Note: the PDK is modified. The flow below ran on IHP SG13G2 with a modified .lib file, in which the cells' delays, pin capacitances and power were randomly rescaled. The results are therefore not those of the original IHP SG13G2. The other PDK files (.lef, .gds, wire RC) are unchanged.

**src/rtl/fetch_if_id_pkg.sv**
```systemverilog
// Shared definitions for the instruction-fetch stage and its pipeline registers.
package fetch_if_id_pkg;

  typedef enum logic [1:0] {
    ST_IDLE  = 2'd0,
    ST_FETCH = 2'd1,
    ST_HOLD  = 2'd2,
    ST_DRAIN = 2'd3
  } fetch_state_e;

  localparam logic [31:0] NOP_INSTR        = 32'h0000_0000;
  localparam int          OPC_MSB          = 31;
  localparam int          OPC_LSB          = 26;
  localparam logic [31:0] RESET_PC_DEFAULT = 32'h0000_0000;

  // Sequential fetch address; wraps modulo 2^32.
  function automatic logic [31:0] pc_inc(input logic [31:0] pc);
    return pc + 32'd4;
  endfunction

endpackage

```
**src/rtl/if_id_reg.sv**
```systemverilog
// Pipeline register holding an instruction and its PC+4.
// Priority is flush > stall > load; an empty cycle only clears the valid bit.
module if_id_reg
  import fetch_if_id_pkg::*;
(
  input  logic        clk,
  input  logic        rst_n,
  input  logic        flush_i,
  input  logic        stall_i,
  input  logic        load_i,
  input  logic [31:0] instr_i,
  input  logic [31:0] pc4_i,
  output logic [31:0] instr_o,
  output logic [31:0] pc4_o,
  output logic        valid_o
);

  logic [31:0] instr_q;
  logic [31:0] pc4_q;
  logic        valid_q;

  // Register update: a flush turns the slot into a NOP but keeps its PC+4.
  always_ff @(posedge clk or negedge rst_n) begin
    if (!rst_n) begin
      instr_q <= NOP_INSTR;
      pc4_q   <= 32'h0;
      valid_q <= 1'b0;
    end else if (flush_i) begin
      instr_q <= NOP_INSTR;
      valid_q <= 1'b0;
    end else if (!stall_i) begin
      if (load_i) begin
        instr_q <= instr_i;
        pc4_q   <= pc4_i;
        valid_q <= 1'b1;
      end else begin
        valid_q <= 1'b0;
      end
    end
  end

  assign instr_o = instr_q;
  assign pc4_o   = pc4_q;
  assign valid_o = valid_q;

endmodule

```
**src/rtl/fetch_if_id.sv**
```systemverilog
// Instruction fetch with a request/ready memory handshake, a one-entry skid
// buffer for instructions returned while decode is stalled, and the IF/ID register.
//
// state    | meaning
// ---------+-----------------------------------------------------------
// ST_IDLE  | one cycle after reset, no request
// ST_FETCH | request on PC, accept data or redirect
// ST_HOLD  | skid holds one instruction, decode stalled, no request
// ST_DRAIN | redirect pending behind an outstanding request on old PC
module fetch_if_id
  import fetch_if_id_pkg::*;
#(
  parameter logic [31:0] RESET_PC = RESET_PC_DEFAULT
) (
  input  logic        clk,
  input  logic        rst_n,
  input  logic        Stall,
  input  logic        Flush,
  input  logic        PCSrc,
  input  logic [31:0] PCTarget,
  output logic        IMemReq,
  output logic [31:0] IMemAddr,
  input  logic        IMemReady,
  input  logic [31:0] IMemData,
  output logic [31:0] Instr_ID,
  output logic [31:0] PCPlus4_ID,
  output logic        Valid_ID,
  output logic [5:0]  OpCode_ID
);

  fetch_state_e state_q, state_d;
  logic [31:0]  pc_q, pc_d;
  logic [31:0]  tgt_q, tgt_d;
  logic [31:0]  skid_instr_q, skid_instr_d;
  logic [31:0]  skid_pc4_q, skid_pc4_d;
  logic [31:0]  pc_plus4;
  logic         load;
  logic [31:0]  ld_instr;
  logic [31:0]  ld_pc4;

  assign pc_plus4 = pc_inc(pc_q);

  // State register.
  always_ff @(posedge clk or negedge rst_n) begin
    if (!rst_n) state_q <= ST_IDLE;
    else        state_q <= state_d;
  end

  // Next-state: redirect wins over stall; a redirect without data must drain first.
  always_comb begin
    state_d = state_q;
    case (state_q)
      ST_IDLE:  state_d = ST_FETCH;
      ST_FETCH: begin
        if (PCSrc) begin
          if (!IMemReady) state_d = ST_DRAIN;
        end else if (IMemReady && Stall) begin
          state_d = ST_HOLD;
        end
      end
      ST_HOLD:  if (PCSrc || !Stall) state_d = ST_FETCH;
      ST_DRAIN: if (IMemReady) state_d = ST_FETCH;
      default:  state_d = ST_IDLE;
    endcase
  end

  // Outputs: memory request and the IF/ID load source (memory or skid).
  always_comb begin
    IMemReq  = (state_q == ST_FETCH) || (state_q == ST_DRAIN);
    load     = 1'b0;
    ld_instr = IMemData;
    ld_pc4   = pc_plus4;
    case (state_q)
      ST_FETCH: load = IMemReady && !PCSrc && !Stall;
      ST_HOLD: begin
        load     = !PCSrc && !Stall;
        ld_instr = skid_instr_q;
        ld_pc4   = skid_pc4_q;
      end
      default: load = 1'b0;
    endcase
  end

  // Datapath next values: PC, pending redirect target and skid capture.
  always_comb begin
    pc_d         = pc_q;
    tgt_d        = tgt_q;
    skid_instr_d = skid_instr_q;
    skid_pc4_d   = skid_pc4_q;
    case (state_q)
      ST_FETCH: begin
        if (PCSrc) begin
          if (IMemReady) pc_d  = PCTarget;
          else           tgt_d = PCTarget;
        end else if (IMemReady) begin
          pc_d = pc_plus4;
          if (Stall) begin
            skid_instr_d = IMemData;
            skid_pc4_d   = pc_plus4;
          end
        end
      end
      ST_HOLD: if (PCSrc) pc_d = PCTarget;
      ST_DRAIN: begin
        if (PCSrc)     tgt_d = PCTarget;
        if (IMemReady) pc_d  = PCSrc ? PCTarget : tgt_q;
      end
      default: pc_d = pc_q;
    endcase
  end

  // Datapath registers.
  always_ff @(posedge clk or negedge rst_n) begin
    if (!rst_n) begin
      pc_q         <= RESET_PC;
      tgt_q        <= 32'h0;
      skid_instr_q <= 32'h0;
      skid_pc4_q   <= 32'h0;
    end else begin
      pc_q         <= pc_d;
      tgt_q        <= tgt_d;
      skid_instr_q <= skid_instr_d;
      skid_pc4_q   <= skid_pc4_d;
    end
  end

  assign IMemAddr = pc_q;

  if_id_reg u_if_id (
    .clk     (clk),
    .rst_n   (rst_n),
    .flush_i (Flush),
    .stall_i (Stall),
    .load_i  (load),
    .instr_i (ld_instr),
    .pc4_i   (ld_pc4),
    .instr_o (Instr_ID),
    .pc4_o   (PCPlus4_ID),
    .valid_o (Valid_ID)
  );

  assign OpCode_ID = Instr_ID[OPC_MSB:OPC_LSB];

endmodule

```
**config.mk**
```make
export PLATFORM = ihp-sg13g2
export DESIGN_NAME = fetch_if_id
export DESIGN_NICKNAME = d
export VERILOG_FILES = /design/src/rtl/fetch_if_id_pkg.sv /design/src/rtl/if_id_reg.sv /design/src/rtl/fetch_if_id.sv
export SDC_FILE = /design/constraint.sdc
export NUM_CORES = 1
export LEC_CHECK = 0
export ABC_AREA = 0
export BUFFER_PORTS_ARGS = -buffer_cell sg13g2_buf_2
export CAP_MARGIN = 30
export CORE_ASPECT_RATIO = 1.25
export CORE_UTILIZATION = 55
export DETAILED_ROUTE_END_ITERATION = 12
export LIB_FILES = /design/modified/sg13g2_stdcell_typ_1p20V_25C.lib
export PLACE_DENSITY = 0.79
export RECOVER_POWER = 50
export REMOVE_ABC_BUFFERS = 1
export SETUP_SLACK_MARGIN = 0.1
export SLEW_MARGIN = 25
export SYNTH_ARGS = -nofsm -noshare
export SYNTH_HDL_FRONTEND = slang
export SYNTH_HIERARCHICAL = 1
export SYNTH_SLANG_ARGS = --single-unit
```
**constraint.sdc**
```tcl
create_clock -name clk -period 4.91 [get_ports clk]
set_clock_uncertainty 0.2 [all_clocks]
set_input_delay 0.491 -clock clk [delete_from_list [all_inputs] [get_ports clk]]
set_output_delay 0.491 -clock clk [all_outputs]
set_load 0.005 [all_outputs]
```
**ihp-sg13g2_excerpts/config.mk**
```make
# Excerpt of ihp-sg13g2/config.mk
# The design's config.mk overrides what is set with ?=.
export DONT_USE_CELLS += \
sg13g2_lgcp_1 \
sg13g2_sighold \
sg13g2_slgcp_1 \
sg13g2_dfrbp_2
export CORE_MARGIN ?= 17.5
export PLACE_DENSITY ?= 0.65
export MIN_ROUTING_LAYER    ?= Metal2
export MAX_ROUTING_LAYER    ?= Metal5
```
**ihp-sg13g2_excerpts/tech.lef**
```lef
# Excerpt of ihp-sg13g2/lef/sg13g2_tech.lef
LAYER Metal1
  TYPE ROUTING ;
  DIRECTION HORIZONTAL ;
  PITCH 0.42 ;
  WIDTH 0.16 ;
END Metal1
LAYER Metal2
  TYPE ROUTING ;
  DIRECTION VERTICAL ;
  PITCH 0.48 ;
  WIDTH 0.20 ;
END Metal2
LAYER Metal3
  TYPE ROUTING ;
  DIRECTION HORIZONTAL ;
  PITCH 0.42 ;
  WIDTH 0.20 ;
END Metal3
LAYER Metal4
  TYPE ROUTING ;
  DIRECTION VERTICAL ;
  PITCH 0.48 ;
  WIDTH 0.20 ;
END Metal4
LAYER Metal5
  TYPE ROUTING ;
  DIRECTION HORIZONTAL ;
  PITCH 0.42 ;
  WIDTH 0.20 ;
END Metal5
# Excerpt of ihp-sg13g2/lef/sg13g2_stdcell.lef
SITE CoreSite
  CLASS CORE ;
  SIZE 0.48 BY 3.78 ;
END CoreSite
```
**ihp-sg13g2_excerpts/setRC.tcl**
```tcl
# Excerpt of ihp-sg13g2/setRC.tcl
# kohm/um and pF/um, for estimates until the routed wires are extracted.
set_layer_rc -layer Metal2 -resistance 2.53519E-03 -capacitance 1.69121E-04
set_layer_rc -layer Metal3 -resistance 1.54329E-03 -capacitance 1.82832E-04
set_layer_rc -layer Metal4 -resistance 6.31424E-04 -capacitance 1.66454E-04
set_layer_rc -layer Metal5 -resistance 6.84051E-04 -capacitance 8.57431E-05
set_wire_rc -signal -resistance 2.07259E-03 -capacitance 1.73072E-04
set_wire_rc -clock -resistance 2.48603E-03 -capacitance 1.44812E-04
```
**ihp-sg13g2_excerpts/modified/cells.lib**
```liberty
/* modified .lib (not the original values) */
/* Excerpt of the modified library that the flow read. Cells: for some kinds of gate, the type with
   the most instances after synthesis of run 1. It also covers part of the worst setup path after
   layout of run 1. Delay tables are given for some arcs of that path, cut to the rows and columns
   near its slews and loads. Of an arc's conditions, only those that set its delay on the path are
   kept. The other tables are samples, cut to their first index points. Everything else is left out.
   */
/* /design/modified/sg13g2_stdcell_typ_1p20V_25C.lib (modified) */
library (sg13g2_stdcell_typ_1p20V_25C) {
  delay_model : table_lookup;
  capacitive_load_unit (1,pf);
  leakage_power_unit : "1pW";
  time_unit : "1ns";
  voltage_unit : "1V";
  nom_voltage : 1.2;
  power_lut_template (POWER_7x7ds1) {
    variable_1 : input_transition_time;
    variable_2 : total_output_net_capacitance;
  }
  lu_table_template (TIMING_DELAY_7x7ds1) {
    variable_1 : input_net_transition;
    variable_2 : total_output_net_capacitance;
  }
  power_lut_template (passive_POWER_7x1ds1) {
    variable_1 : input_transition_time;
  }
  cell (sg13g2_a21oi_1) {
    area : 9.072;
    cell_leakage_power : 90.4368;
    pin (Y) {
      direction : "output";
      function : "!((A1*A2)+B1)";
      timing () {
        related_pin : "A1";
        timing_sense : negative_unate;
        timing_type : combinational;
        cell_rise (TIMING_DELAY_7x7ds1) {
          index_1 ("0.0186, 0.0966, 0.174");
          index_2 ("0.001, 0.0234");
          values ( \
            "0.0680198, 0.259119", \
            "0.105339, 0.306185", \
            "0.125768, 0.345755" \
          );
        }
      }
    }
    pin (A1) {
      direction : "input";
      capacitance : 0.0030742;
      rise_capacitance : 0.00304564;
      fall_capacitance : 0.00310276;
    }
    pin (A2) {
      direction : "input";
      capacitance : 0.00311048;
      rise_capacitance : 0.00315774;
      fall_capacitance : 0.00306322;
    }
    pin (B1) {
      direction : "input";
      capacitance : 0.00293586;
      rise_capacitance : 0.00300778;
      fall_capacitance : 0.00286395;
    }
  }
  cell (sg13g2_and2_1) {
    area : 9.072;
    cell_leakage_power : 71.5572;
    pin (X) {
      direction : "output";
      function : "(A*B)";
      timing () {
        related_pin : "A";
        timing_sense : positive_unate;
        timing_type : combinational;
        cell_rise (TIMING_DELAY_7x7ds1) {
          index_1 ("0.0186, 0.0966, 0.174");
          index_2 ("0.001, 0.0234, 0.039");
          values ( \
            "0.119335, 0.243148, 0.321813", \
            "0.177277, 0.302841, 0.38137", \
            "0.2153, 0.342351, 0.421286" \
          );
        }
      }
    }
    pin (A) {
      direction : "input";
      capacitance : 0.00249171;
      rise_capacitance : 0.00249348;
      fall_capacitance : 0.00248993;
    }
    pin (B) {
      direction : "input";
      capacitance : 0.0024854;
      rise_capacitance : 0.00253771;
      fall_capacitance : 0.00243309;
    }
  }
  cell (sg13g2_buf_1) {
    area : 7.2576;
    cell_leakage_power : 72.8092;
    pin (X) {
      direction : "output";
      function : "A";
      timing () {
        related_pin : "A";
        timing_sense : positive_unate;
        timing_type : combinational;
        cell_rise (TIMING_DELAY_7x7ds1) {
          index_1 ("0.0966, 0.174, 0.3294, 0.6408");
          index_2 ("0.0234, 0.039, 0.0648");
          values ( \
            "0.225334, 0.291241, 0.399682", \
            "0.257876, 0.323658, 0.432281", \
            "0.306083, 0.371741, 0.479873", \
            "0.376002, 0.441097, 0.549092" \
          );
        }
      }
    }
    pin (A) {
      direction : "input";
      capacitance : 0.00176544;
      rise_capacitance : 0.00178833;
      fall_capacitance : 0.00174256;
    }
  }
  cell (sg13g2_dfrbpq_1) {
    area : 48.9888;
    cell_leakage_power : 403.308;
    pin (Q) {
      direction : "output";
      function : "IQ";
      timing () {
        related_pin : "CLK";
        timing_sense : non_unate;
        timing_type : rising_edge;
        cell_rise (TIMING_DELAY_7x7ds1) {
          index_1 ("0.0186, 0.0966");
          index_2 ("0.001, 0.0234");
          values ( \
            "0.24072, 0.341196", \
            "0.29858, 0.399941" \
          );
        }
      }
    }
    pin (CLK) {
      direction : "input";
      capacitance : 0.00271429;
      rise_capacitance : 0.00290996;
      fall_capacitance : 0.002486;
      internal_power () {
        rise_power (passive_POWER_7x1ds1) {
          index_1 ("0.0186, 0.0966");
          values ( \
            "0.0118201, 0.0114067" \
          );
        }
      }
    }
    pin (D) {
      direction : "input";
      capacitance : 0.00139123;
      rise_capacitance : 0.00138134;
      fall_capacitance : 0.00140113;
    }
    pin (RESET_B) {
      direction : "input";
      capacitance : 0.00498493;
      rise_capacitance : 0.00499466;
      fall_capacitance : 0.00497681;
    }
    ff (IQ,IQN) {
      clear : "RESET_B'";
      clocked_on : "CLK";
      next_state : "D";
    }
  }
  cell (sg13g2_inv_1) {
    area : 5.4432;
    cell_leakage_power : 47.2524;
    pin (Y) {
      direction : "output";
      function : "!(A)";
      timing () {
        related_pin : "A";
        timing_sense : negative_unate;
        timing_type : combinational;
        cell_fall (TIMING_DELAY_7x7ds1) {
          index_1 ("0.0966, 0.174, 0.3294");
          index_2 ("0.001, 0.0234");
          values ( \
            "0.0642884, 0.190917", \
            "0.081659, 0.24607", \
            "0.103628, 0.328601" \
          );
        }
      }
    }
    pin (A) {
      direction : "input";
      capacitance : 0.00283878;
      rise_capacitance : 0.00289001;
      fall_capacitance : 0.00278755;
    }
  }
  cell (sg13g2_mux2_1) {
    area : 18.144;
    cell_leakage_power : 187.218;
    pin (X) {
      direction : "output";
      function : "(!S*A0)+(S*A1)";
      timing () {
        related_pin : "S";
        timing_sense : negative_unate;
        timing_type : combinational;
        when : "(A0 * !A1)";
        cell_fall (TIMING_DELAY_7x7ds1) {
          index_1 ("0.0966, 0.174, 0.3294");
          index_2 ("0.001, 0.0234");
          values ( \
            "0.294106, 0.406975", \
            "0.330485, 0.443152", \
            "0.382667, 0.495495" \
          );
        }
      }
      internal_power () {
        related_pin : "S";
        rise_power (POWER_7x7ds1) {
          index_1 ("0.0186, 0.0966, 0.174");
          index_2 ("0.001, 0.0234, 0.039");
          values ( \
            "0.0108014, 0.0112543, 0.011287", \
            "0.0106927, 0.0111226, 0.0111921", \
            "0.0106555, 0.0110012, 0.0110745" \
          );
        }
      }
    }
    pin (A0) {
      direction : "input";
      capacitance : 0.00275274;
      rise_capacitance : 0.00279478;
      fall_capacitance : 0.0027107;
    }
    pin (A1) {
      direction : "input";
      capacitance : 0.00285576;
      rise_capacitance : 0.00289763;
      fall_capacitance : 0.0028139;
    }
    pin (S) {
      direction : "input";
      capacitance : 0.00499981;
      rise_capacitance : 0.00504562;
      fall_capacitance : 0.00495399;
    }
  }
  cell (sg13g2_nand2_1) {
    area : 7.2576;
    cell_leakage_power : 46.31;
    pin (Y) {
      direction : "output";
      function : "!(A*B)";
      internal_power () {
        related_pin : "B";
        rise_power (POWER_7x7ds1) {
          index_1 ("0.0186, 0.0966");
          index_2 ("0.001, 0.0234");
          values ( \
            "0.00197569, 0.00212513", \
            "0.00182118, 0.00198725" \
          );
        }
      }
    }
    pin (A) {
      direction : "input";
      capacitance : 0.00216445;
      rise_capacitance : 0.00219573;
      fall_capacitance : 0.00213317;
    }
    pin (B) {
      direction : "input";
      capacitance : 0.00223359;
      rise_capacitance : 0.00232202;
      fall_capacitance : 0.00214515;
    }
  }
  cell (sg13g2_nand2b_1) {
    area : 9.072;
    pin (Y) {
      direction : "output";
      function : "!(!A_N*B)";
      timing () {
        related_pin : "B";
        timing_sense : negative_unate;
        timing_type : combinational;
        cell_fall (TIMING_DELAY_7x7ds1) {
          index_1 ("0.0966, 0.174, 0.3294");
          index_2 ("0.001, 0.0234, 0.039, 0.0648");
          values ( \
            "0.091142, 0.250269, 0.346942, 0.504924", \
            "0.112385, 0.296258, 0.397748, 0.557945", \
            "0.140071, 0.372157, 0.486084, 0.657501" \
          );
        }
      }
    }
    pin (A_N) {
      direction : "input";
      capacitance : 0.00168163;
      rise_capacitance : 0.00170407;
      fall_capacitance : 0.0016592;
    }
    pin (B) {
      direction : "input";
      capacitance : 0.00226903;
      rise_capacitance : 0.00235778;
      fall_capacitance : 0.00218028;
    }
  }
  cell (sg13g2_nor2_1) {
    area : 7.2576;
    cell_leakage_power : 66.3388;
    pin (Y) {
      direction : "output";
      function : "!(A+B)";
    }
    pin (A) {
      direction : "input";
      capacitance : 0.00228051;
      rise_capacitance : 0.00225914;
      fall_capacitance : 0.00230189;
    }
    pin (B) {
      direction : "input";
      capacitance : 0.00218929;
      rise_capacitance : 0.00224458;
      fall_capacitance : 0.00213401;
    }
  }
  cell (sg13g2_nor3_1) {
    area : 9.072;
    pin (Y) {
      direction : "output";
      function : "!(A+B+C)";
      timing () {
        related_pin : "C";
        timing_sense : negative_unate;
        timing_type : combinational;
        cell_rise (TIMING_DELAY_7x7ds1) {
          index_1 ("0.0186, 0.0966, 0.174");
          index_2 ("0.001, 0.0234, 0.039");
          values ( \
            "0.0939987, 0.437594, 0.671204", \
            "0.136677, 0.487897, 0.722424", \
            "0.16484, 0.539756, 0.773748" \
          );
        }
      }
    }
    pin (A) {
      direction : "input";
      capacitance : 0.00225823;
      rise_capacitance : 0.0022276;
      fall_capacitance : 0.00228886;
    }
    pin (B) {
      direction : "input";
      capacitance : 0.00226669;
      rise_capacitance : 0.00225949;
      fall_capacitance : 0.00227391;
    }
    pin (C) {
      direction : "input";
      capacitance : 0.00217407;
      rise_capacitance : 0.00223214;
      fall_capacitance : 0.002116;
    }
  }
  cell (sg13g2_o21ai_1) {
    area : 9.072;
    cell_leakage_power : 62.0536;
    pin (Y) {
      direction : "output";
      function : "!((A1+A2)*B1)";
      timing () {
        related_pin : "A2";
        timing_sense : negative_unate;
        timing_type : combinational;
        cell_rise (TIMING_DELAY_7x7ds1) {
          index_1 ("0.0966, 0.174, 0.3294");
          index_2 ("0.001, 0.0234");
          values ( \
            "0.164368, 0.471225", \
            "0.202974, 0.536307", \
            "0.25867, 0.65729" \
          );
        }
      }
    }
    pin (A1) {
      direction : "input";
      capacitance : 0.00296696;
      rise_capacitance : 0.00304848;
      fall_capacitance : 0.00288545;
    }
    pin (A2) {
      direction : "input";
      capacitance : 0.00293973;
      rise_capacitance : 0.00310424;
      fall_capacitance : 0.00277522;
    }
    pin (B1) {
      direction : "input";
      capacitance : 0.00282447;
      rise_capacitance : 0.00290367;
      fall_capacitance : 0.00274528;
    }
  }
  cell (sg13g2_or3_1) {
    area : 12.7008;
    cell_leakage_power : 90.223;
    pin (X) {
      direction : "output";
      function : "(A+B+C)";
      timing () {
        related_pin : "A";
        timing_sense : positive_unate;
        timing_type : combinational;
        cell_rise (TIMING_DELAY_7x7ds1) {
          index_1 ("0.0186, 0.0966");
          index_2 ("0.001, 0.0234, 0.039");
          values ( \
            "0.0910245, 0.186398, 0.248029", \
            "0.148673, 0.244603, 0.306177" \
          );
        }
      }
    }
    pin (A) {
      direction : "input";
      capacitance : 0.00272394;
      rise_capacitance : 0.00273505;
      fall_capacitance : 0.00271284;
    }
    pin (B) {
      direction : "input";
      capacitance : 0.00265401;
      rise_capacitance : 0.0026926;
      fall_capacitance : 0.00261542;
    }
    pin (C) {
      direction : "input";
      capacitance : 0.00252323;
      rise_capacitance : 0.00262436;
      fall_capacitance : 0.00242212;
    }
  }
  cell (sg13g2_xor2_1) {
    area : 14.5152;
    cell_leakage_power : 147.854;
    pin (X) {
      direction : "output";
      function : "(A^B)";
      timing () {
        related_pin : "A";
        timing_sense : non_unate;
        timing_type : combinational;
        cell_rise (TIMING_DELAY_7x7ds1) {
          index_1 ("0.0186, 0.0966, 0.174");
          index_2 ("0.001, 0.0234, 0.039");
          values ( \
            "0.0651861, 0.21164, 0.311947", \
            "0.096947, 0.248381, 0.349014", \
            "0.116384, 0.279309, 0.380784" \
          );
        }
      }
    }
    pin (A) {
      direction : "input";
      capacitance : 0.00471112;
      rise_capacitance : 0.00476719;
      fall_capacitance : 0.00465504;
    }
    pin (B) {
      direction : "input";
      capacitance : 0.0042112;
      rise_capacitance : 0.00427775;
      fall_capacitance : 0.00414465;
    }
  }
}
```
# results with the modified .lib
# Cells and area after synthesis of run 1, for the excerpt's cell types
# synth_cell_usage
lib_cell	n	total_area_um2
dfrbpq_1	195	9552.8
mux2_1	158	2866.8
nand2_1	131	950.7
a21oi_1	89	807.4
o21ai_1	60	544.3
buf_1	56	406.4
nor2_1	39	283.0
xor2_1	15	217.7
inv_1	15	81.6
nand2b_1	9	81.6
or3_1	8	101.6
and2_1	6	54.4
nor3_1	3	27.2
types not in the excerpt (19)	163	2000.5
all cells	947	17976.2

# Cell delays on the worst setup path of the routed design of run 1
# With extracted wires. A load is pins plus wire; the timer also models wire resistance, so a delay can differ from the table's value at that load.
# layout_path_start
path_kind	reg-to-reg
launch_clk_at_ns	0.5479
# layout_arcs
lib_cell	pins	edge_in_out	input_wire_delay_ns	in_slew_ns	load_cap_pF	arc_delay_ns	t_out_ns
dfrbpq_1	CLK -> Q	rise -> rise	0.0000	0.0407	0.0156	0.3226	0.8706
buf_1	A -> X	rise -> rise	0.0002	0.1101	0.0244	0.2350	1.1058
nand2_1	A -> Y	rise -> fall	0.0006	0.1600	0.0207	0.2663	1.3726
o21ai_1	A2 -> Y	fall -> rise	0.0001	0.2280	0.0042	0.2732	1.6460
inv_1	A -> Y	rise -> fall	0.0000	0.2052	0.0032	0.1030	1.7491
nor3_1	C -> Y	fall -> rise	0.0000	0.0743	0.0120	0.2965	2.0456
nand2b_1	B -> Y	rise -> fall	0.0003	0.3169	0.0265	0.3883	2.4341
nor2_2	B -> Y	fall -> rise	0.0002	0.2884	0.0379	0.4240	2.8583
buf_1	A -> X	rise -> rise	0.0010	0.3625	0.0419	0.3901	3.2494
buf_1	A -> X	rise -> rise	0.0018	0.2669	0.0442	0.3740	3.6252
mux2_1	S -> X	rise -> fall	0.0004	0.2803	0.0037	0.3795	4.0052
# layout_capture
t_arrival_ns	4.0052
t_required_ns	5.0667
slack_ns	1.0615

# results with the modified .lib
==> results.md, run 1 <==
- Initial DRT Pass Iterations: 4
- Initial antenna violation count: 0
- Max-fanout violation count: 1
- Post-route design area: just over 20000 µm²
- Yosys cell types: 32
- Resize count post-CTS: 0
- NetSw: 0.000866 W
- WL Metal2: 17.6 mm
- Fill cell count: 1595
- Clock share of power: 27.2%
- Cell Area, Placed: between 15000 and 20000 µm²
- Synthesized area: 18000 µm²
- Core Rows: 53
- Final RePlAce weighted congestion: 0.500
- Worst-path clk slew: 0.04 ns
- Metal3 routed WL: 15.1 mm
- Final setup viols: 0
- Reg-to-reg slack, setup: 1.06 ns
- Min-Delay Path Class: in2reg
- Design Power: roughly 0.0049 W
- Number of clock sinks: slightly below 200
- Pin count of the biggest net entering global routing: 17
- Area growth syn-to-layout: 15.6%
- Fin Setup TNS: 0 ns
- Wirelength, routed: 34.1 mm
- CTS Buffer Depth: 3
- #FFs+latches synth: just under 200
- Unrepaired setup endpoints after global routing: false
- DR WL Metal4: roughly 1.3 mm
- Setup crit end kind: flop
- Commonest non-fill, non-tap cell in the layout: buf_1
- Reg power frac: 60.0%
- Tapcell Cnt: 0
- Die area: 46600 µm²
- Max_cap viols: 0
- Crit Path Max Fanout: 7
- DP HPWL: 26.7 mm
- DRC viols: 0
- TritonCTS clock tree: built
- FMAX: 260 MHz
- WP data required: around 5.1 ns
- Total CTS buffers: 49
- Tot GR Track Use: approximately a tenth
- Diodes inserted: 0
- CP arrival: 4.01 ns
- Synth Warn #: 4
- Syn_area_per_cell: 19.0 µm²
- P_leak: 484 nW
- Final slew viol count: 0
- Die X: around 200 µm
- Global route overflow: 0
- Iteration-0 DRC count of the detailed router: approximately 500
- Hold Startpoint: Flush
- Die Ht: 237 µm
- H-tree Lvls: 5
- Wire per inst: between 20 and 30 µm
- Cells after Synth: 947
- Post-CTS setup buffers: 0
- Vias in the first global route: 7881
- First-pass GRT wire length: 53.3 mm
- Slew @ Worst Pin: 0.801 ns
- Core box area: 32300 µm²
- Crit path launch: state_q[0]
- Status: finished with violations
- Worst slew margin: between 60% and 70%
- Crit Path Class: reg2reg
- Via density: about 6.5
- Detail Route Antenna Nets: 0
- Share of layout cells above drive strength 1: 12.5%
- Post-CTS Hold Buffers: 0
- Gate power share: 12.7%
- Cell-internal power: 0.00405 W
- Reg-to-reg startpoint: state_q[0]
- FF/Latch Area: 9550 µm²
- Final min period: 3.85 ns
- Most frequent cells in the layout: buf_1, dfrbpq_1, mux2_1
- Peak supply drop: 6140 µV
- Starting Density: 55.6%
- Worst-Skew Late Latency: 0.55 ns
- Vias: 7712
- Net Sw Frac: 17.6%
- Final Hold Fails: 0
- Area of the multi-input gates: 7300 µm²
- Root buffer cell: buf_8
- Final nets: between 1k and 1.5k
- PwrDens: 237 nW/µm²
- Fin crit share: between 70% and 80%
- Crit path launch type: flop
- Register area share after synthesis: 53.1%
- PortBufs: ~170
- Failing checks: fanout limit
- I/O Pins: around 170
## cells in the mapped netlist
library cell    n  area, µm²
dfrbpq_1      195       9550
mux2_1        158       2870
nand2_1       131        951
a21oi_1        89        807
o21ai_1        60        544
buf_1          56        406
nor2_1         39        283
nand3_1        30        272
a22oi_1        22        239
buf_2          20        181
nand4_1        17        185
inv_1          15       81.6
xor2_1         15        218
buf_4          14        203
xnor2_1        14        203
buf_8          10        236
nand2b_1        9       81.6
or3_1           8        102
and2_1          6       54.4
a21o_1          5       63.5
a221oi_1        5       72.6
and3_1          4       50.8
nor4_2          4       87.1
nand3b_1        3       38.1
nor2_2          3       32.7
nor2b_1         3       27.2
nor3_1          3       27.2
and4_1          2       29.0
nor3_2          2       32.7
nor4_1          2       21.8
or2_1           2       18.1
inv_2           1       7.26
## worst max-delay path, cell delays in order (launching register included)
cell and delay (ns):
dfrbpq_1 0.32, buf_1 0.24, nand2_1 0.27, o21ai_1 0.27, inv_1 0.10, nor3_1 0.30, nand2b_1 0.39, nor2_2 0.42
buf_1 0.39, buf_1 0.37, mux2_1 0.38
## layer usage
| metal | global-route usage [%] | up-vias | share of wire, % |
|---|---|---|---|
| Metal1 | - | 3929 | - |
| Metal5 | 0 | - | 0.012 |
| Metal2 | 25.1 | 3591 | 52 |
| Metal4 | 0.561 | 4 | 3.9 |
| Metal3 | 14.9 | 188 | 44 |
## layout make-up
class	count	share of cell area, %
timing repair buffer	296	11.1
inverter	16	0.428
sequential	195	46.0
clock inverter	3	0.0786
multi-input combinational	636	35.2
clock buffer	49	7.24
## path summary, 6_finish.rpt
check                                           end  cells past startpoint
min in group asynchronous          u_if_id/pc4_o[7]                      2
worst min-delay path            u_if_id/instr_o[12]                      2
worst min register to register   u_if_id/instr_o[8]                      2
worst max register to register    u_if_id/pc4_o[24]                     10
worst max-delay path              u_if_id/pc4_o[24]                     10
max in group asynchronous          skid_instr_q[10]                      5
## kinds of logic (layout without fill, tap and decap cells)
group | Yosys count | count (layout) | synth area share (%)
multiplexers | 158 | 158 | 15.9
XOR/XNOR | 29 | 29 | 2.34
flip-flops | 195 | 195 | 53.1
buffers and inverters | 116 | 364 | 6.21
AND/OR/NAND/NOR | 268 | 268 | 12.8
AO/OA/AOI/OAI | 181 | 181 | 9.60
## power groups by stage
stage                     registers (W)  clock network [W]  logic (W)
after floorplan                 0.00295                  0   0.000402
after global placement          0.00297                  0   0.000637
after detailed placement        0.00298                  0   0.000652
after CTS                       0.00295            0.00135   0.000658
after global routing            0.00298            0.00142   0.000698
final                           0.00295            0.00134   0.000627
## sequential cells by signal, indices dropped and copies added, names as in the netlist
signal / cells
skid_instr_q: 32
state_q: 2
u_if_id/instr_o: 32
tgt_q: 32
u_if_id/valid_o: 1
u_if_id/pc4_o: 32
IMemAddr: 32
skid_pc4_q: 32
## metrics by stage
| stage | cells | hold slack, ns | utilization, % | worst slack [ns] |
|---|---|---|---|---|
| 2_1_floorplan | 847 | 0.230 | - | -1.63 |
| 3_3_place_gp | 1143 | 0.247 | 60.1 | 1.15 |
| 3_5_place_dp | 1143 | 0.255 | 60.1 | 0.967 |
| 4_1_cts | 1195 | 0.0223 | 64.8 | 1.02 |
| 5_1_grt | 1195 | 0.0229 | 64.3 | 0.542 |
| 6_report | 1195 | 0.0406 | 64.3 | 1.06 |
No activity file was read; power rests on OpenSTA's default activity.
==> inputs of run 2 (changes only) <==
--- a/config.mk
+++ b/config.mk
@@ -5,14 +5,14 @@
 export SDC_FILE = /design/constraint.sdc
 export NUM_CORES = 1
 export LEC_CHECK = 0
-export ABC_AREA = 0
+export ABC_AREA = 1
 export BUFFER_PORTS_ARGS = -buffer_cell sg13g2_buf_2
 export CAP_MARGIN = 30
 export CORE_ASPECT_RATIO = 1.25
-export CORE_UTILIZATION = 55
+export CORE_UTILIZATION = 51
 export DETAILED_ROUTE_END_ITERATION = 12
 export LIB_FILES = /design/modified/sg13g2_stdcell_typ_1p20V_25C.lib
-export PLACE_DENSITY = 0.79
+export PLACE_DENSITY = 0.77
 export RECOVER_POWER = 50
 export REMOVE_ABC_BUFFERS = 1
 export SETUP_SLACK_MARGIN = 0.1
==> constraint.sdc (replaced) <==
create_clock -name clk -period 3.1 [get_ports clk]
set_clock_uncertainty 0.2 [all_clocks]
set_input_delay 0.31 -clock clk [delete_from_list [all_inputs] [get_ports clk]]
set_output_delay 0.31 -clock clk [all_outputs]
set_load 0.005 [all_outputs]
# results with the modified .lib
==> results.md, run 2 <==
- Detail Route Antenna Nets: 0 (unchanged)
- H-tree Lvls: 5 (unchanged)
- Worst-path clk slew: 0.04 ns (about the same)
- Wirelength, routed: 39.0 mm (+15%)
- Final RePlAce weighted congestion: 0.515 (+2.9%)
- Die area: 49200 µm² (+5.5%)
- Yosys cell types: 26 (-19%)
- Tapcell Cnt: 0 (unchanged)
- First-pass GRT wire length: 60.3 mm (+13%)
- Failing checks: fanout limit, setup timing
- DP HPWL: 28.7 mm (+7.5%)
- Max-fanout violation count: 1 (unchanged)
- Via density: 5.93 (-8.2%)
- Global route overflow: 0 (unchanged)
- Fill cell count: 1645 (+3.1%)
- DRC viols: 0 (unchanged)
- Yosys top cell area share: 53.8% (+0.65 points)
- Vias in the first global route: 9191 (+17%)
- PortBufs: 173 (unchanged)
- Share of layout cells above drive strength 1: 17.9% (+5.4 points)
- Area growth syn-to-layout: 27.1%
- Unrepaired setup endpoints after global routing: true
- Vias: 9363 (+21%)
- P_leak: 496 nW (+2.5%)
- Reg-to-reg slack, setup: -1.05 ns (-2.11 ns)
- Post-synth top cells: nand2_1, dfrbpq_1, a21oi_1
- Cell depth of the worst hold path: 5 (+3)
- Most frequent cells in the layout: buf_1, nand2_1, dfrbpq_1
- Crit Path Max Fanout: 3 (-4)
- Hold endpoint: tgt_q[26]
- Hold Startpoint: PCTarget[26]
- Wire per inst: 24.7 µm (-13%)
- Min-Delay Path Class: in2reg
- Diodes inserted: 0 (unchanged)
- Tot GR Track Use: 10.5% (+0.67 points)
- Pin count of the biggest net entering global routing: 17 (unchanged)
- Worst-Skew Late Latency: 0.56 ns (about the same)
- Register area share after synthesis: 53.8% (+0.65 points)
- Worst setup margin: -1.05 ns (-2.11 ns)
- Cells after Synth: 1174 (+24%)
- WP data required: 3.22 ns (-1.85 ns)
- Root buffer cell: buf_8
- FMAX: 241 MHz (-7.2%)
- Initial DRT Pass Iterations: 5 (+1)
- Syn_area_per_cell: 15.1 µm² (-20%)
- Status: finished with violations
- Max_cap viols: 0 (unchanged)
- Slew @ Worst Pin: 0.485 ns (-0.316 ns)
- Placed cells: 1461 (+28%)
- Final nets: 1649 (+30%)
- Reg-to-reg startpoint: IMemAddr[4]
- Core box area: 34000 µm² (+5.2%)
- PwrDens: 389 nW/µm² (+65%)
- Die Ht: 244 µm (+2.7%)
- Iteration-0 DRC count of the detailed router: 612 (+26%)
- Hold_ws: 0.0398 ns (-0.000832 ns)
- Final setup viols: 42 (+42)
- Total CTS buffers: 49 (unchanged)
- Die X: 202 µm (+2.6%)
- Synth Warn #: 4 (unchanged)
- Core Rows: 54 (+1.9%)
- Final min period: 4.15 ns (+0.297 ns)
- Number of clock sinks: 195 (unchanged)
- Count leader, synth: nand2_1
- Commonest non-fill, non-tap cell in the layout: buf_1
- Fin crit share: 134% (+55 points)
- Post-synth top area cell: dfrbpq_1
- Top post-synthesis cells by area: dfrbpq_1, nand2_1, a21oi_1, nand3_1, nor2_1
- Crit path launch: IMemAddr[4]
- Initial antenna violation count: 0 (unchanged)
- Worst slew margin: 80.7% (+13 points)
- Synthesized area: 17800 µm² (-1.2%)
- Ys flop type: dfrbpq_1
- TritonCTS clock tree: built
- Final slew viol count: 0 (unchanged)
- Setup crit end kind: flop
- Peak supply drop: 8340 µV (+36%)
- Reg2reg end: IMemAddr[25]
- Worst Reg-to-Reg Cells: 22 (+12)
- CTS Buffer Depth: 3 (unchanged)
- Final Non-Filler Cells: 1580 (+32%)
- CP arrival: 4.27 ns (+0.26 ns)
- Crit Path Class: reg2reg
- Final Hold Fails: 0 (unchanged)
- #FFs+latches synth: 195 (unchanged)
- Design Power: 0.00879 W (+79%)
- Crit path launch type: flop
- Starting Density: 52.2% (-3.4 points)
- I/O Pins: 174 (unchanged)
==> run 2: where the power goes <==
group / switching [W] / internal [W]
registers: 0.000258 / 0.00479
clock network: 0.000704 / 0.00143
logic: 0.000866 / 0.000736
==> run 2: final cells by class <==
cell class	instances	area [µm²]	share of cell area, %
clock buffer	49	1500	6.66
clock inverter	3	16.3	0.0724
inverter	114	659	2.92
multi-input combinational	774	6820	30.2
sequential	195	9550	42.3
timing repair buffer	445	4020	17.8
==> run 2: logic make-up (layout without fill, tap and decap cells) <==
family | after synthesis | count (layout) | share of synthesized area (%)
xor gates and xnor gates | 26 | 26 | 2.13
and+or+nand+nor | 491 | 491 | 22.0
buffers and inverters | 205 | 611 | 8.54
DFF | 195 | 195 | 53.8
AOI/OAI and AO/OA | 257 | 257 | 13.5
==> run 2: per-layer routing <==
layer / GRT usage (%) / wire (µm) / up-vias
Metal2: 28.1 / 21100 / 4253
Metal5: 0 / 62 / -
Metal4: 0.304 / 1780 / 8
Metal3: 15.2 / 16100 / 301
Metal1: - / - / 4801
==> run 2: critical path, cell delays in order, from the launching register on <==
cell and delay (ns):
dfrbpq_1 0.28, nand3_1 0.18, nor2b_2 0.13, nand4_1 0.23, nor2b_2 0.16, nand4_1 0.20, buf_2 0.20, nor2b_2 0.10
nand4_1 0.14, buf_2 0.18, nor2b_2 0.10, nand4_1 0.24, nor2b_2 0.23, buf_1 0.20, buf_2 0.15, nand2_2 0.13
inv_4 0.08, buf_1 0.13, nand2_2 0.09, xnor2_1 0.14, inv_2 0.10, buf_2 0.14, o21ai_1 0.15
==> run 2: what timing repair did <==
| item | in CTS | in global routing |
|---|---|---|
| cloned | 0 | 0 |
| pin swaps | 15 | 13 |
| endpoints found under the hold margin | 43 | 0 |
| hold buffers | 43 | 0 |
| setup buffers | 19 | 15 |
| gates resized for setup | 35 | 26 |
| endpoints found under the setup margin | 42 | 65 |
==> run 2: per-stage QoR <==
step	TNS (ns)	util [%]	worst slack, ns	area, µm²
2_1_floorplan	-447.48	-	-5.85	16900
3_3_place_gp	-13.83	58.7	-0.648	20000
3_5_place_dp	-20.75	58.7	-0.842	20000
4_1_cts	-27.87	66.0	-0.914	22400
5_1_grt	-46.98	66.4	-1.43	22600
6_report	-32.21	66.4	-1.05	22600
==> run 2: worst max-delay path by stage <==
stage	end
floorplan	IMemAddr[0]
global placement	u_if_id/pc4_o[29]
detailed placement	u_if_id/pc4_o[30]
CTS	u_if_id/pc4_o[30]
global route	u_if_id/pc4_o[30]
finish	IMemAddr[25]
==> inputs of run 3 (changes only) <==
--- a/config.mk
+++ b/config.mk
@@ -9,10 +9,11 @@
 export BUFFER_PORTS_ARGS = -buffer_cell sg13g2_buf_2
 export CAP_MARGIN = 30
 export CORE_ASPECT_RATIO = 1.25
-export CORE_UTILIZATION = 51
+export CORE_UTILIZATION = 52
+export CTS_BUF_LIST = sg13g2_buf_4 sg13g2_buf_8
 export DETAILED_ROUTE_END_ITERATION = 12
 export LIB_FILES = /design/modified/sg13g2_stdcell_typ_1p20V_25C.lib
-export PLACE_DENSITY = 0.77
+export PLACE_DENSITY = 0.78
 export RECOVER_POWER = 50
 export REMOVE_ABC_BUFFERS = 1
 export SETUP_SLACK_MARGIN = 0.1
==> constraint.sdc (replaced) <==
create_clock -name clk -period 3.8 [get_ports clk]
set_clock_uncertainty 0.2 [all_clocks]
set_input_delay 0.38 -clock clk [delete_from_list [all_inputs] [get_ports clk]]
set_output_delay 0.38 -clock clk [all_outputs]
set_load 0.005 [all_outputs]
# results with the modified .lib
==> results.md, run 3 (synthesized netlist as in run 2, its figures left out) <==
- Status: finished with violations
- Failing checks: fanout limit, setup timing
- Initial antenna violation count: 0 (unchanged)
- Commonest non-fill, non-tap cell in the layout: buf_1
- Worst-path clk slew: 0.05 ns (about the same)
- Number of clock sinks: 195 (unchanged)
- Max_cap viols: 0 (unchanged)
- Net Sw Frac: 20.7% (-0.090 points)
- Final setup viols: 23 (-45%)
- Final min period: 4.19 ns (+0.0457 ns)
- Peak supply drop: 3610 µV (-57%)
- Tot GR Track Use: 9.89% (-0.60 points)
- Global route overflow: 0 (unchanged)
- Cell Area, Placed: 19700 µm² (-1.3%)
- Core box area: 33600 µm² (-1.2%)
- Placed cells: 1430 (-2.1%)
- Worst slew margin: 81.5% (+0.84 points)
- Min-Delay Path Class: in2reg
- Root buffer cell: buf_8
- P_leak: 494 nW (-0.47%)
- Final slew viol count: 0 (unchanged)
- Wirelength, routed: 36.1 mm (-7.5%)
- Vias in the first global route: 8923 (-2.9%)
- Total CTS buffers: 49 (unchanged)
- Detail Route Antenna Nets: 0 (unchanged)
- Crit path launch type: flop
- DP HPWL: 27.5 mm (-4.4%)
- Initial DRT Pass Iterations: 5 (unchanged)
- Worst-Skew Late Latency: 0.47 ns (-0.09 ns)
- I/O Pins: 174 (unchanged)
- Crit Path Max Fanout: 3 (unchanged)
- Design Power: 0.00669 W (-24%)
- Vias: 9014 (-3.7%)
- Final RePlAce weighted congestion: 0.499 (-3.0%)
- Slew @ Worst Pin: 0.464 ns (-0.0211 ns)
- Wire per inst: 23.5 µm (-4.7%)
- NetSw: 0.00139 W (-24%)
- Most frequent cells in the layout: buf_1, nand2_1, dfrbpq_1
- Core Rows: 54 (unchanged)
- Reg power frac: 61.5% (+4.1 points)
- Die area: 48400 µm² (-1.6%)
- Setup crit end kind: flop
- FMAX: 239 MHz (-1.1%)
- TritonCTS clock tree: built
- Crit Path Class: reg2reg
- Diodes inserted: 0 (unchanged)
- Pin count of the biggest net entering global routing: 17 (unchanged)
- Cell-internal power: 0.00530 W (-24%)
- Die X: 200 µm (-0.80%)
- Area growth syn-to-layout: 19.9%
- Iteration-0 DRC count of the detailed router: 459 (-25%)
- Unrepaired setup endpoints after global routing: true
- Fill cell count: 1781 (+8.3%)
- Fin Setup TNS: -5.80 ns (+26.41 ns)
- First-pass GRT wire length: 56.4 mm (-6.6%)
- Core Util, Final: 63.4% (-3.0 points)
- Max-fanout violation count: 1 (unchanged)
- Starting Density: 52.8% (+0.61 points)
- H-tree Lvls: 5 (unchanged)
- DRC viols: 0 (unchanged)
- PwrDens: 314 nW/µm² (-19%)
- Final Non-Filler Cells: 1534 (-2.9%)
- Die Ht: 242 µm (-0.83%)
- Share of layout cells above drive strength 1: 12.5% (-5.5 points)
- CP arrival: 4.23 ns (-0.04 ns)
- Fin crit share: 110% (-23 points)
- Clock share of power: 20.9% (-3.4 points)
- CTS Buffer Depth: 3 (unchanged)
- PortBufs: 173 (unchanged)
- Final nets: 1603 (-2.8%)
- Post-route design area: 21300 µm² (-5.7%)
- Worst setup margin: -0.392 ns (+0.654 ns)
- Tapcell Cnt: 0 (unchanged)
- Final Hold Fails: 0 (unchanged)
- Gate power share: 17.6% (-0.6 points)
- Via density: 5.88 (-0.84%)
- WP data required: 3.84 ns (+0.62 ns)
## run 3: layer usage
layer   track usage, %  routed length [µm]  share of wire (%)
Metal5               0                   0                  0
Metal3            15.0               15400                 43
Metal2            24.3               18900                 52
Metal4            1.12                1760                4.9
## run 3: area by class of cell
| class | count | area (µm²) | area share [%] |
|---|---|---|---|
| clock buffer | 49 | 1160 | 5.43 |
| clock inverter | 3 | 16.3 | 0.0767 |
| inverter | 114 | 644 | 3.03 |
| multi-input combinational | 774 | 6750 | 31.7 |
| sequential | 195 | 9560 | 44.9 |
| timing repair buffer | 399 | 3160 | 14.9 |
## run 3: what timing repair did
action | CTS | global route
hold buffers | 5 | 2
setup buffers | 55 | 13
cloned | 0 | 0
endpoints found under the hold margin | 5 | 2
setup endpoints to repair | 20 | 40
resized for setup | 8 | 22
pin swaps | 14 | 11
## run 3: critical path, cell delays in order, from the launching register on
cell      delay (ns)
dfrbpq_2        0.30
nand3_1         0.18
nor2b_2         0.16
nand4_1         0.26
nor2b_2         0.18
buf_1           0.17
nand4_1         0.26
nor2b_2         0.18
nand4_1         0.26
nor2b_2         0.16
nand4_1         0.24
nor2b_2         0.14
nand4_1         0.29
buf_2           0.25
nor3_2          0.21
xnor2_1         0.16
inv_2           0.08
buf_2           0.14
o21ai_1         0.14
## run 3: stage by stage
stage	setup slack, ns	hold slack, ns
global placement	-0.135	0.229
detailed placement	-0.217	0.235
finish	-0.392	0.0243
CTS	-0.0909	0.000871
global route	-0.628	0.00125
floorplan	-5.15	0.222
## run 3: final timing paths
kind | start | to | slack [ns] | cells past startpoint
setup / recovery | IMemAddr[4] | IMemAddr[28] | -0.39 | 18
hold / removal | IMemData[29] | skid_instr_q[29] | 0.02 | 3
hold reg to reg | u_if_id/pc4_o[0] | u_if_id/pc4_o[0] | 0.25 | 2
max in group asynchronous | rst_n | u_if_id/pc4_o[11] | 1.92 | 4
min in group asynchronous | rst_n | skid_pc4_q[15] | 0.54 | 2
setup reg to reg | IMemAddr[4] | IMemAddr[28] | -0.39 | 18
## run 3: power groups by stage
stage	sequential (W)	clock, W	combinational, W
after floorplan	0.00411	0	0.000687
after global placement	0.00412	0	0.00113
after detailed placement	0.00415	0	0.00116
after CTS	0.00411	0.00142	0.00119
after global routing	0.00416	0.00151	0.00134
final	0.00411	0.00140	0.00117
